===== src/rtl/game_mode_ctrl.sv =====
// rtl/game_mode_ctrl.sv - game mode sequencer: state timers, scoring, lives, fright mode
// Optional feature macro: GAME_MODE_CTRL_EXTRA_LIFE_EN (one bonus life when score first crosses 10000)
module game_mode_ctrl #(
  parameter int N_ENEMIES     = 4,
  parameter int LIVES         = 3,
  parameter int PELLET_COUNT  = 244,
  parameter int LOAD_FRAMES   = 60,
  parameter int FAIL_FRAMES   = 90,
  parameter int WIN_FRAMES    = 120,
  parameter int FRIGHT_FRAMES = 360,
  parameter int CANDY_PTS     = 10,
  parameter int COOKIE_PTS    = 50,
  parameter int GHOST_PTS     = 200
) (
  input  logic                   vga_pix_clk,
  input  logic                   rst_n,
  input  logic                   frame_stb,
  input  logic                   btn_any,
  input  logic                   ate_candy_stb,
  input  logic                   ate_power_cookie_stb,
  input  logic [8:0]             x_pac,
  input  logic [8:0]             y_pac,
  input  logic [9*N_ENEMIES-1:0] x_enemy,
  input  logic [9*N_ENEMIES-1:0] y_enemy,
  output logic [2:0]             mode,
  output logic                   move_en,
  output logic [N_ENEMIES-1:0]   frightened,
  output logic [N_ENEMIES-1:0]   enemy_eaten_stb,
  output logic                   round_rst_stb,
  output logic                   level_rst_stb,
  output logic [15:0]            score,
  output logic [2:0]             lives,
  output logic [7:0]             level
);

  typedef enum logic [2:0] {
    LOADING         = 3'd0,
    READY           = 3'd1,
    GAME_PLAY       = 3'd2,
    BLUE_GHOST_MODE = 3'd3,
    FAIL            = 3'd4,
    WIN             = 3'd5,
    FINISH          = 3'd6
  } game_mode_t;

  game_mode_t           state;
  logic [15:0]          fcnt;
  logic [15:0]          dur_m1;
  logic [15:0]          pellets;
  logic [15:0]          pel_sum;
  logic [3:0]           mult;
  logic [3:0]           mult_nx;
  logic [N_ENEMIES-1:0] coll;
  logic [N_ENEMIES-1:0] eat_hit;
  logic [17:0]          ghost_add;
  logic [17:0]          pts_add;
  logic [17:0]          score_sum;
  logic [15:0]          score_sat;
  logic [2:0]           lives_nx;
  logic                 in_play;
  logic                 loss;
  logic                 win_hit;
  logic                 all_eaten;
  logic                 frame_done;
  logic                 bonus;

  assign mode = state;

  always_comb begin
    coll = '0;
    for (int i = 0; i < N_ENEMIES; i++) begin
      coll[i] = (x_pac == x_enemy[9*i +: 9]) && (y_pac == y_enemy[9*i +: 9]);
    end
  end

  assign in_play   = (state == GAME_PLAY) || (state == BLUE_GHOST_MODE);
  assign eat_hit   = (state == BLUE_GHOST_MODE) ? (coll & frightened) : '0;
  assign loss      = (state == GAME_PLAY) ? (|coll)
                   : (state == BLUE_GHOST_MODE) ? (|(coll & ~frightened)) : 1'b0;
  assign all_eaten = ((frightened & ~eat_hit) == '0);

  // Ghosts eaten in the same cycle are scored in index order, each doubling the multiplier.
  always_comb begin
    ghost_add = '0;
    mult_nx   = mult;
    for (int i = 0; i < N_ENEMIES; i++) begin
      if (eat_hit[i]) begin
        ghost_add = ghost_add + 18'(GHOST_PTS) * 18'(mult_nx);
        if (mult_nx != 4'd8) mult_nx = mult_nx << 1;
      end
    end
  end

  assign pts_add   = ((in_play && ate_candy_stb)        ? 18'(CANDY_PTS)  : 18'd0)
                   + ((in_play && ate_power_cookie_stb) ? 18'(COOKIE_PTS) : 18'd0);
  assign score_sum = {2'b00, score} + ghost_add + pts_add;
  assign score_sat = (score_sum > 18'h0FFFF) ? 16'hFFFF : score_sum[15:0];
  assign pel_sum   = pellets + 16'(in_play && ate_candy_stb) + 16'(in_play && ate_power_cookie_stb);
  assign win_hit   = in_play && (pel_sum >= 16'(PELLET_COUNT));

`ifdef GAME_MODE_CTRL_EXTRA_LIFE_EN
  logic bonus_used;
  assign bonus = in_play && !bonus_used && (score < 16'd10000) && (score_sat >= 16'd10000);
`else
  assign bonus = 1'b0;
`endif

  always_comb begin
    lives_nx = lives;
    if (loss) lives_nx = lives - 3'd1;
    if (bonus && (lives_nx != 3'd7) && (lives_nx != 3'd0)) lives_nx = lives_nx + 3'd1;
  end

  always_comb begin
    case (state)
      LOADING: dur_m1 = 16'(LOAD_FRAMES - 1);
      FAIL:    dur_m1 = 16'(FAIL_FRAMES - 1);
      WIN:     dur_m1 = 16'(WIN_FRAMES - 1);
      default: dur_m1 = 16'(FRIGHT_FRAMES - 1);
    endcase
  end
  assign frame_done = frame_stb && (fcnt == dur_m1);

  always_ff @(posedge vga_pix_clk or negedge rst_n) begin
    if (!rst_n) begin
      state           <= LOADING;
      fcnt            <= '0;
      pellets         <= '0;
      mult            <= 4'd1;
      score           <= '0;
      lives           <= 3'(LIVES);
      level           <= '0;
      frightened      <= '0;
      enemy_eaten_stb <= '0;
      round_rst_stb   <= 1'b0;
      level_rst_stb   <= 1'b0;
      move_en         <= 1'b0;
`ifdef GAME_MODE_CTRL_EXTRA_LIFE_EN
      bonus_used      <= 1'b0;
`endif
    end else begin
      enemy_eaten_stb <= eat_hit;
      round_rst_stb   <= 1'b0;
      level_rst_stb   <= 1'b0;
      if (in_play) begin
        score   <= score_sat;
        pellets <= pel_sum;
        lives   <= lives_nx;
`ifdef GAME_MODE_CTRL_EXTRA_LIFE_EN
        if (bonus) bonus_used <= 1'b1;
`endif
      end
      case (state)
        LOADING: if (frame_stb) begin
          fcnt <= frame_done ? 16'd0 : fcnt + 16'd1;
          if (frame_done) state <= READY;
        end
        READY: if (btn_any) begin
          state   <= GAME_PLAY;
          move_en <= 1'b1;
          fcnt    <= '0;
        end
        GAME_PLAY, BLUE_GHOST_MODE: begin
          // A lost life outranks the last pellet, which outranks a fresh cookie.
          if (loss) begin
            state      <= (lives == 3'd1) ? FINISH : FAIL;
            frightened <= '0;
            move_en    <= 1'b0;
            fcnt       <= '0;
          end else if (win_hit) begin
            state      <= WIN;
            frightened <= '0;
            move_en    <= 1'b0;
            fcnt       <= '0;
          end else if (ate_power_cookie_stb) begin
            state      <= BLUE_GHOST_MODE;
            frightened <= '1;
            mult       <= 4'd1;
            fcnt       <= '0;
          end else if (state == BLUE_GHOST_MODE) begin
            mult       <= mult_nx;
            frightened <= frightened & ~eat_hit;
            if (all_eaten || frame_done) begin
              state      <= GAME_PLAY;
              frightened <= '0;
              fcnt       <= '0;
            end else if (frame_stb) begin
              fcnt <= fcnt + 16'd1;
            end
          end
        end
        FAIL: if (frame_stb) begin
          fcnt <= frame_done ? 16'd0 : fcnt + 16'd1;
          if (frame_done) begin
            state         <= READY;
            round_rst_stb <= 1'b1;
          end
        end
        WIN: if (frame_stb) begin
          fcnt <= frame_done ? 16'd0 : fcnt + 16'd1;
          if (frame_done) begin
            state         <= LOADING;
            round_rst_stb <= 1'b1;
            level_rst_stb <= 1'b1;
            level         <= level + 8'd1;
            pellets       <= '0;
          end
        end
        FINISH: if (btn_any) begin
          state         <= LOADING;
          fcnt          <= '0;
          round_rst_stb <= 1'b1;
          level_rst_stb <= 1'b1;
          score         <= '0;
          lives         <= 3'(LIVES);
          level         <= '0;
          pellets       <= '0;
`ifdef GAME_MODE_CTRL_EXTRA_LIFE_EN
          bonus_used    <= 1'b0;
`endif
        end
        default: state <= LOADING;
      endcase
    end
  end

endmodule

===== config.mk =====
export PLATFORM = ihp-sg13g2
export DESIGN_NAME = game_mode_ctrl
export DESIGN_NICKNAME = d
export VERILOG_FILES = /design/src/rtl/game_mode_ctrl.sv
export SDC_FILE = /design/constraint.sdc
export NUM_CORES = 1
export LEC_CHECK = 0
export BUFFER_PORTS_ARGS = -buffer_cell sg13g2_buf_2
export CAP_MARGIN = 20
export CORE_ASPECT_RATIO = 0.5
export CORE_MARGIN = 24
export CORE_UTILIZATION = 45
export CTS_CLUSTER_SIZE = 4
export DETAILED_ROUTE_END_ITERATION = 12
export PLACE_DENSITY = 0.71
export SLEW_MARGIN = 40
export SYNTH_ARGS = -nofsm -noshare
export SYNTH_HDL_FRONTEND = slang
export SYNTH_SLANG_ARGS = --single-unit

===== constraint.sdc =====
create_clock -name vga_pix_clk -period 6.52 [get_ports vga_pix_clk]
set_input_delay 0 -clock vga_pix_clk [delete_from_list [all_inputs] [get_ports vga_pix_clk]]
set_output_delay 0 -clock vga_pix_clk [all_outputs]
set_load 0.005 [all_outputs]

==> results of run 1 <==
## through the flow
step	total power, uW	hold WS, ps	instances
after floorplan	1100	97.0	1325
after global placement	1220	214	1442
after detailed placement	1240	218	1442
after CTS	1770	71.3	1465
after global routing	1850	89.4	1465
final	1770	104	1465
## power by group
part | switching [uW] | internal [uW] | total (uW)
registers | 52.6 | 737 | 790
logic | 256 | 195 | 451
clock network | 156 | 368 | 524
## cell type report
class                   instances  share of cell area (%)
clock inverters                 3                  0.0912
flip-flops and latches         77                    21.1
clock buffers                  17                    4.19
repair buffers                234                    11.0
multi-input cells            1085                    62.1
inverters                      49                    1.50
## kinds of logic after synthesis
group / synth area share, %
simple gates: 33.1
compound gates: 19.1
xor+xnor: 14.8
buf+inv: 8.05
flops: 23.3
mux: 1.68
## worst max-delay path: cells and delay by family (launching register included)
family	cells	cell delay, ps
simple gates	12	2140
compound gates	9	1260
buf+inv	5	1010
xor+xnor	1	250
flops	1	190
## path summary, 6_finish.rpt
check                          start          to  slack (ps)  depth (start not counted)
max in group asynchronous      rst_n  pellets[3]        5110                          6
min reg2reg                 score[0]    score[0]         300                          2
min                        frame_stb     fcnt[0]         100                          5
min in group asynchronous      rst_n    score[8]         340                          2
max reg2reg                  mode[0]    score[6]        1560                         27
max                          mode[0]    score[6]        1560                         27
## per-layer routing
layer / wire, um / part of all wire [%]
Metal5: 227 / 0.51
Metal4: 3640 / 8.2
Metal2: 22000 / 50
Metal3: 18300 / 41
## cell usage after synthesis
library cell and n:
xor2_1 65, nand2_2 2, nor2b_1 13, a21oi_2 11, a21oi_1 90, nor2b_2 1
a22oi_1 28, a221oi_1 32, and2_1 35, buf_16 1, inv_2 1, dfrbpq_1 77
or3_1 6, or2_1 29, or4_1 3, and4_1 12, buf_2 27, buf_4 10
nor4_2 5, inv_1 48, a21o_1 19, nor3_2 1, nand2_1 133, and3_1 17
nand4_1 39, xnor2_1 100, nand3_1 59, mux2_1 15, nand3b_1 7, nand2b_1 24
buf_8 3, nor2_1 143, o21ai_1 122, nor4_1 26, nor2_2 2, nor3_1 46
buf_1 73
## registers in the layout, summed over array words and instances (netlist names), 3 cells and up
| name | cells |
|---|---|
| mode | 3 |
| lives | 3 |
| enemy_eaten_stb | 4 |
| level | 8 |
| fcnt | 16 |
| score | 16 |
| pellets | 16 |
| mult | 4 |
| frightened | 4 |
==> results.md, run 1 <==
- Longest Clk Path Bufs: 2
- Dpl ws: 1680 ps
- Area leader, netlist: dfrbpq_1
- Fin nets: 1560
- # hold bufs at CTS: 3
- Worst stage delay on the critical path: 260 ps
- Worst-path clk slew: 30 ps
- DR vias/cell: 7.11
- Clock Skew: 8.46 ps
- First-pass GRT wire length: 68000 um
- Setup Buffers After CTS: 0
- Run status: finished with violations
- Clock root buffer master: buf_8
- Top post-synthesis cells by area: dfrbpq_1, xnor2_1, o21ai_1, nor2_1, nand2_1
- Clk Latency, worst-skew pair: 290 ps
- Final Max Tran Viols: 0
- Setup TNS: 0 ps
- Grt ovf: 0
- # diodes: 0
- Core Box Area: 34400 sq um
- Crit. End Element: register
- Crit Path Max Fanout: 8
- PnR worst setup slack: 1560 ps
- Worst vdd ir: 2.86 mV
- Most frequent cells in the layout: nor2_1, buf_2, nand2_1, o21ai_1, xnor2_1
- FMAX: 202 MHz
- Yosys reg bits: 77
- Final setup violation count: 0
- Crit path kind: register to register
- Util after Layout: 52.0%
- Max-Cap Viols: 0
- Post-DP HPWL: 36400 um
- Metal3 usage: 14.9%
- Least-Margin Pin Slew: 498 ps
- Fin. Hold Viols: 0
- Unique cell type count in the Yosys netlist: 37
- Post-DRT Antenna Nets: 0
- Antenna violations before repair: 0
- Failing checks: max-fanout violations
- GPL Wtd Cong: 0.574
- Cell count after synthesis: 1325
- Grt Metal2 use: 24.8%
- GRT Util Overall: 9.86%
- Grt peak-use layer: Metal2
- Pleak: 1.12 uW
- Commonest non-fill, non-tap cell in the layout: nor2_1
- Design area: 17900 sq um
- Die ar.: 57600 sq um
- Htree depth: 4
- Drt first-iter violations: 949
- RSZ-0062 raised after global routing: no
- Vias: 10.4k
- Register area: 3770 sq um
- Port bufs: 136
- Largest net degree at the start of global routing: 17
- Avg WL per Cell: 30.2 um
- Register area share after synthesis: 23.3%
- Mean cell area of the mapped netlist: 12.2 sq um
- Taps Inserted: 0
- CTS tree: built
- Period utilization: 76.1%
- Share of layout cells above drive strength 1: 12.0%
- Via count of the first global-routing pass: 10.0k
- Clock sinks: 77
- Fillers: 2055
- Metal4 Track Usage GR: 0.694%
- Final wirelength: 44200 um
- Max-fanout violation count: 1
- Crit path top cell by count: buf_1
- Drt pass-1 iters: 5
- Post-CTS sizing: 0
- DR DRC count: 0
- Post-Syn Nets: 1421
- P&R area growth vs syn: 10.5%
- Number of CTS-inserted buffers: 17
- Slew Limit Headroom: 80.1%
- Area occupied by multi-input gates: 11100 sq um
- Crit path max-delay cell type: and4_1
- Die H: 182 um
- Post-synth top area share: 23.3%
- Pwr dens: 98.6 nW/um^2
- Die extent in x: 316 um
- Hold Crit Class: input pin to register
- Mapped Area: 16200 sq um
- Placed Instance Area: 17100 sq um
- Ys Warns: 1
- FP Rows: 34
- Initial Util: 47.1%
- Crit path time final: 4960 ps
- IO Pins: 137
- Worst Path Arrival: 5120 ps
- Element type at the critical path start: register
- Critical Path RT: 6680 ps
Note: power is estimated with default switching activity, not from simulation.
==> run 2, diff against run 1 <==
Settings changed: ABC_AREA set to 1, PLACE_DENSITY 0.71 to 0.74.
Clock period 6.52 ns to 4.45 ns, I/O delays scaled along.
==> results.md, run 2 <==
- DR DRC count: 0 (unchanged)
- Fin. Hold Viols: 0 (unchanged)
- Grt ovf: 0 (unchanged)
- Number of CTS-inserted buffers: 17 (unchanged)
- Htree depth: 4 (unchanged)
- # diodes: 0 (unchanged)
- Crit path kind: register to register (unchanged)
- Post-synth top area share: 24.7% (was 23.3%)
- Metal3 Routed Length: 13900 um (was 18300 um)
- Sequential power share: 34.1% (was 44.7%)
- Hold Crit Class: input pin to register (unchanged)
- Primary FF master, synth: dfrbpq_1 (unchanged)
- Unique cell type count in the Yosys netlist: 32 (was 37)
- Area leader, netlist: dfrbpq_1 (unchanged)
- Ys Warns: 1 (unchanged)
- Clock sinks: 77 (unchanged)
- Cell count after synthesis: 1343 (was 1325)
- Least-Margin Pin Slew: 390 ps (was 498 ps)
- Initial Util: 47.1% (about the same)
- WP buf/inv: 5 (unchanged)
- Placed cells: 1473 (was 1442)
- Die H: 178 um (was 182 um)
- Commonest non-fill, non-tap cell in the layout: nand2_1 (was nor2_1)
- FMAX: 243 MHz (was 202 MHz)
- First-pass GRT wire length: 56300 um (was 68000 um)
- IO Pins: 137 (unchanged)
- Combinational power share: 44.5% (was 25.6%)
- Psw: 1390 uW (was 464 uW)
- Register area share after synthesis: 24.7% (was 23.3%)
- Hold depth: 4 (was 5)
- Port bufs: 136 (unchanged)
- Vias: 9109 (was 10.4k)
- Mean cell area of the mapped netlist: 11.4 sq um (was 12.2 sq um)
- Post-synth top cells: nand2_1, nor2_1, inv_1, nand3_1, dfrbpq_1 (was nor2_1, nand2_1, o21ai_1, xnor2_1, a21oi_1)
- Worst stage delay on the critical path: 270 ps (was 260 ps)
- Slew Limit Headroom: 84.4% (was 80.1%)
- Post-DRT Antenna Nets: 0 (unchanged)
- Die extent in x: 309 um (was 316 um)
- Critical path's top delay family: simple AND/OR/NAND/NOR gates (unchanged)
- Crit Path Max Fanout: 8 (unchanged)
- Clock root buffer master: buf_8 (unchanged)
- Largest net degree at the start of global routing: 17 (unchanged)
- FP Rows: 33 (was 34)
- Die ar.: 55000 sq um (was 57600 sq um)
- Share of layout cells above drive strength 1: 20.6% (was 12.0%)
- Longest Clk Path Bufs: 2 (unchanged)
- Sw frac: 37.7% (was 26.3%)
- Run status: finished with violations (unchanged)
- Worst Path Arrival: 4280 ps (was 5120 ps)
- Int Pwr: 2300 uW (was 1300 uW)
- CTS tree: built (unchanged)
- GPL Wtd Cong: 0.485 (was 0.574)
- Clock Skew: 19.1 ps (was 8.46 ps)
- Antenna violations before repair: 0 (unchanged)
- DR vias/cell: 6.01 (was 7.11)
- Clk Latency, worst-skew pair: 300 ps (was 290 ps)
- Max-fanout violation count: 1 (unchanged)
- Fin nets: 1610 (was 1560)
- Worst-path clk slew: 30 ps (about the same)
- Via count of the first global-routing pass: 8857 (was 10.0k)
- Dpl ws: 78.8 ps (was 1680 ps)
- Metal2 Wirelength: 19900 um (was 22000 um)
- Final wirelength: 35900 um (was 44200 um)
- Crit. End Element: register (unchanged)
- Levels on crit path: 40 (was 27)
- Final Max Tran Viols: 0 (unchanged)
- Metal4 routed WL: 1920 um (was 3640 um)
- P&R area growth vs syn: 12.0% (was 10.5%)
- Post-DP HPWL: 30000 um (was 36400 um)
- Fillers: 1947 (was 2055)
- Period utilization: 92.6% (was 76.1%)
- Clock Power Share: 21.4% (was 29.7%)
- Crit path top cell by count: nand2_2 (was buf_1)
- Worst reg2reg path depth: 40 (was 27)
- Pwr dens: 216 nW/um^2 (was 98.6 nW/um^2)
- Biggest regs: fcnt x16, pellets x16, score x16 (unchanged)
- Drt pass-1 iters: 5 (unchanged)
- PnR worst setup slack: 329 ps (was 1560 ps)
- Taps Inserted: 0 (unchanged)
- Max-Cap Viols: 0 (unchanged)
- Avg WL per Cell: 23.7 um (was 30.2 um)
- Yosys reg bits: 77 (unchanged)
- Final setup violation count: 0 (unchanged)
- GRT Util Overall: 8.53% (was 9.86%)
- Crit path max-delay cell type: dfrbpq_1 (was and4_1)
- Pleak: 1.04 uW (was 1.12 uW)
- Crit path time final: 4120 ps (was 4960 ps)
- Critical Path RT: 4610 ps (was 6680 ps)
- Worst vdd ir: 5.74 mV (was 2.86 mV)
- Top-count cell post-synth: nand2_1 (was nor2_1)
- Element type at the critical path start: register (unchanged)
- Core Box Area: 32500 sq um (was 34400 sq um)
- Drt first-iter violations: 547 (was 949)
- Most frequent cells in the layout: nand2_1, inv_1, nor2_1, buf_2, nand3_1 (was nor2_1, buf_2, nand2_1, o21ai_1, xnor2_1)
- Failing checks: max-fanout violations (unchanged)
- Top post-synthesis cells by area: dfrbpq_1, nand2_1, nand3_1, xnor2_1, nor2_1 (was dfrbpq_1, xnor2_1, o21ai_1, nor2_1, nand2_1)
- Post-Syn Nets: 1439 (was 1421)
- Non-filler cells, final: 1515 (was 1465)
- Mapped Area: 15300 sq um (was 16200 sq um)
-- run 2: changes by cell type after synthesis, moves of 32 or more --
cell / delta
inv_1: +88
xor2_1: -36
nand2_2: +71
nand3_1: +71
nand2_1: +148
buf_1: -60
o21ai_1: -68
a221oi_1: -32
-- run 2: through the flow --
step	util, %	power, uW	hold WS [ps]	setup TNS [ps]	instance area (sq um)
detailed placement	49.7	2880	215	0	16100
floorplan	-	2480	97.0	0	15300
global route	52.7	3940	16.9	-520	17100
global placement	49.7	2820	221	0	16100
CTS	52.2	3690	31.3	0	16900
finish	52.7	3700	36.7	0	17100
-- run 2: final timing paths --
| kind | from | to | slack [ps] |
|---|---|---|---|
| min reg2reg | move_en | move_en | 300 |
| min | frame_stb | fcnt[0] | 40 |
| max in group asynchronous | rst_n | level_rst_stb | 3170 |
| min in group asynchronous | rst_n | score[4] | 320 |
| max | mode[1] | score[0] | 330 |
| max reg2reg | mode[1] | score[0] | 330 |
-- run 2: worst min-delay path, stage by stage --
cell     delay (ps)
buf_2            70
nor2_1           40
nor2_2          110
a21oi_1          80
-- run 2: repair_timing --
action                                  CTS  global route
hold endpoints to repair                  7             0
setup buffers                             0            20
endpoints found under the setup margin    0            16
gates resized for setup                   0             2
hold buffers                              2             0
-- run 2: logic make-up (layout without fill, tap and decap cells) --
kind of cell | after synthesis | after routing | share of synthesized area, %
flip-flops | 77 | 77 | 24.7
XOR/XNOR | 104 | 104 | 9.88
AO/OA/AOI/OAI | 151 | 151 | 9.97
buffers and inverters | 205 | 377 | 10.5
AND/OR/NAND/NOR | 806 | 806 | 44.9
-- run 2: layer usage --
layer,part of all wire [%],up-vias,GRT usage (%)
Metal1,-,4661,-
Metal2,56,4112,22.6
Metal3,39,323,12.3
Metal4,5.4,13,0.333
Metal5,0.22,-,0
-- run 2: layout make-up --
class	count	area, sq um	share of cell area [%]
multi-input cells	1061	9900	57.9
flip-flops and latches	77	3770	22.1
repair buffers	197	1730	10.1
inverters	160	943	5.51
clock buffers	17	749	4.38
clock inverters	3	16.3	0.0954
-- run 2: power groups by stage --
stage | Combinational (uW) | Sequential, uW | Clock (uW)
CTS | 1620 | 1260 | 801
global placement | 1560 | 1270 | 0
finish | 1640 | 1260 | 790
detailed placement | 1610 | 1270 | 0
floorplan | 1240 | 1240 | 0
global route | 1830 | 1280 | 833
==> run 3, diff against run 2 <==
==> constraint.sdc (replaced) <==
create_clock -name vga_pix_clk -period 4.45 [get_ports vga_pix_clk]
set_input_delay 0.445 -clock vga_pix_clk [delete_from_list [all_inputs] [get_ports vga_pix_clk]]
set_output_delay 0.445 -clock vga_pix_clk [all_outputs]
set_load 0.005 [all_outputs]
==> results.md, run 3 (same netlist as run 2, synthesis figures left out) <==
- Port bufs: 136 (unchanged)
- Final Max Tran Viols: 0 (unchanged)
- Metal4 routed WL: 1920 um (about the same)
- Worst stage delay on the critical path: 200 ps (was 270 ps)
- Max-Cap Viols: 0 (unchanged)
- Worst Path Arrival: 4250 ps (was 4280 ps)
- DR vias/cell: 5.89 (was 6.01)
- # hold bufs at CTS: 0 (was 2)
- Most frequent cells in the layout: nand2_1, buf_2, inv_1, nor2_1, nand3_1 (was nand2_1, inv_1, nor2_1, buf_2, nand3_1)
- Longest Clk Path Bufs: 2 (unchanged)
- Worst-path clk slew: 30 ps (about the same)
- Initial Util: 47.1% (unchanged)
- P&R area growth vs syn: 12.7% (was 12.0%)
- Hold Crit Class: register to register (was input pin to register)
- Pleak: 1.03 uW (was 1.04 uW)
- Biggest regs: fcnt x16, pellets x16, score x16 (unchanged)
- GRT Util Overall: 8.51% (was 8.53%)
- Critical Path RT: 4610 ps (about the same)
- Clock sinks: 77 (unchanged)
- FMAX: 244 MHz (was 243 MHz)
- Antenna violations before repair: 0 (unchanged)
- Element type at the critical path start: input pin (was register)
- FP Rows: 33 (unchanged)
- Crit path top cell by count: nand2_2 (unchanged)
- # diodes: 0 (unchanged)
- GPL Wtd Cong: 0.506 (was 0.485)
- Share of layout cells above drive strength 1: 21.0% (was 20.6%)
- Core Box Area: 32500 sq um (unchanged)
- Run status: finished with violations (unchanged)
- Vias: 8996 (was 9109)
- Crit path time final: 4100 ps (was 4120 ps)
- Grt ovf: 0 (unchanged)
- Die H: 178 um (unchanged)
- RSZ-0062 raised after global routing: yes
- Metal2 Wirelength: 19900 um (about the same)
- Util after Layout: 53.1% (was 52.7%)
- Number of CTS-inserted buffers: 17 (unchanged)
- Slew Limit Headroom: 85.0% (was 84.4%)
- Clk Latency, worst-skew pair: 300 ps (about the same)
- CTS tree: built (unchanged)
- Final setup violation count: 0 (unchanged)
- Post-DRT Antenna Nets: 0 (unchanged)
- Drt pass-1 iters: 5 (unchanged)
- Worst vdd ir: 5.67 mV (was 5.74 mV)
- Commonest non-fill, non-tap cell in the layout: nand2_1 (unchanged)
- Die extent in x: 309 um (unchanged)
- Via count of the first global-routing pass: 8772 (was 8857)
- Pwr dens: 217 nW/um^2 (was 216 nW/um^2)
- First-pass GRT wire length: 56100 um (was 56300 um)
- Post-DP HPWL: 30500 um (was 30000 um)
- Clock Skew: 15.7 ps (was 19.1 ps)
- Hold Slack: 300 ps (was 36.7 ps)
- Placed Instance Area: 16200 sq um (was 16100 sq um)
- Crit Path Max Fanout: 8 (unchanged)
- Metal3 Routed Length: 14400 um (was 13900 um)
- Largest net degree at the start of global routing: 17 (unchanged)
- IO Pins: 137 (unchanged)
- Clock root buffer master: buf_8 (unchanged)
- Period utilization: 92.0% (was 92.6%)
- DR DRC count: 0 (unchanged)
- Htree depth: 4 (unchanged)
- Final wirelength: 36300 um (was 35900 um)
- Crit path kind: input pin to register (was register to register)
- DR top layer: Metal5 (unchanged)
- Max-fanout violation count: 1 (unchanged)
- Least-Margin Pin Slew: 375 ps (was 390 ps)
- Die ar.: 55000 sq um (unchanged)
- Fin nets: 1622 (was 1610)
- Design area: 17200 sq um (was 17100 sq um)
- Avg WL per Cell: 23.7 um (about the same)
- Crit. End Element: register (unchanged)
- Crit path max-delay cell type: xor2_1 (was dfrbpq_1)
- Fin. Hold Viols: 0 (unchanged)
- Taps Inserted: 0 (unchanged)
- Drt first-iter violations: 568 (was 547)
- Failing checks: max-fanout violations (unchanged)
-- run 3: routing by layer --
| layer | global-route usage, % | vias to the layer above |
|---|---|---|
| Metal1 | - | 4692 |
| Metal2 | 22.3 | 4003 |
| Metal3 | 12.6 | 299 |
| Metal4 | 0.293 | 2 |
| Metal5 | 0.0312 | - |
-- run 3: through the flow --
step,setup WS [ps],power (uW),std cells,TNS (ps)
finish,355,3740,1527,0
CTS,185,3710,1500,0
floorplan,820,2480,1343,0
global route,-18.9,3990,1527,-30.4
global placement,151,2840,1480,0
detailed placement,-86.9,2910,1480,-779
-- run 3: what timing repair did --
item                                    4_1_cts  5_1_grt
setup buffers                                 0       27
endpoints found under the setup margin        0       18
endpoints found under the hold margin         0        0
gates resized for setup                       0        7
-- run 3: final timing paths --
kind,startpoint,end,slack [ps],cells past startpoint
min reg2reg,move_en,move_en,300,2
min in group asynchronous,rst_n,score[13],410,1
max,x_pac[4],score[2],350,41
max in group asynchronous,rst_n,fcnt[7],3060,5
min,move_en,move_en,300,2
max reg2reg,mode[0],score[2],410,42
-- run 3: worst max-delay path, delay by kind of cell --
family / cells / cell delay [ps]
buf+inv: 7 / 660
compound gates: 3 / 200
xor+xnor: 5 / 780
simple gates: 26 / 2200
-- run 3: layout make-up --
cell class | instances | area [sq um]
Fill cell | 1973 | 15200
Multi-Input combinational cell | 1061 | 9920
Sequential cell | 77 | 3770
Timing Repair Buffer | 209 | 1820
Inverter | 160 | 943
Clock buffer | 17 | 749
Clock inverter | 3 | 16.3
-- run 3: power by group --
part | internal, uW | switching [uW]
logic | 604 | 1090
clock network | 539 | 246
registers | 1180 | 82.6
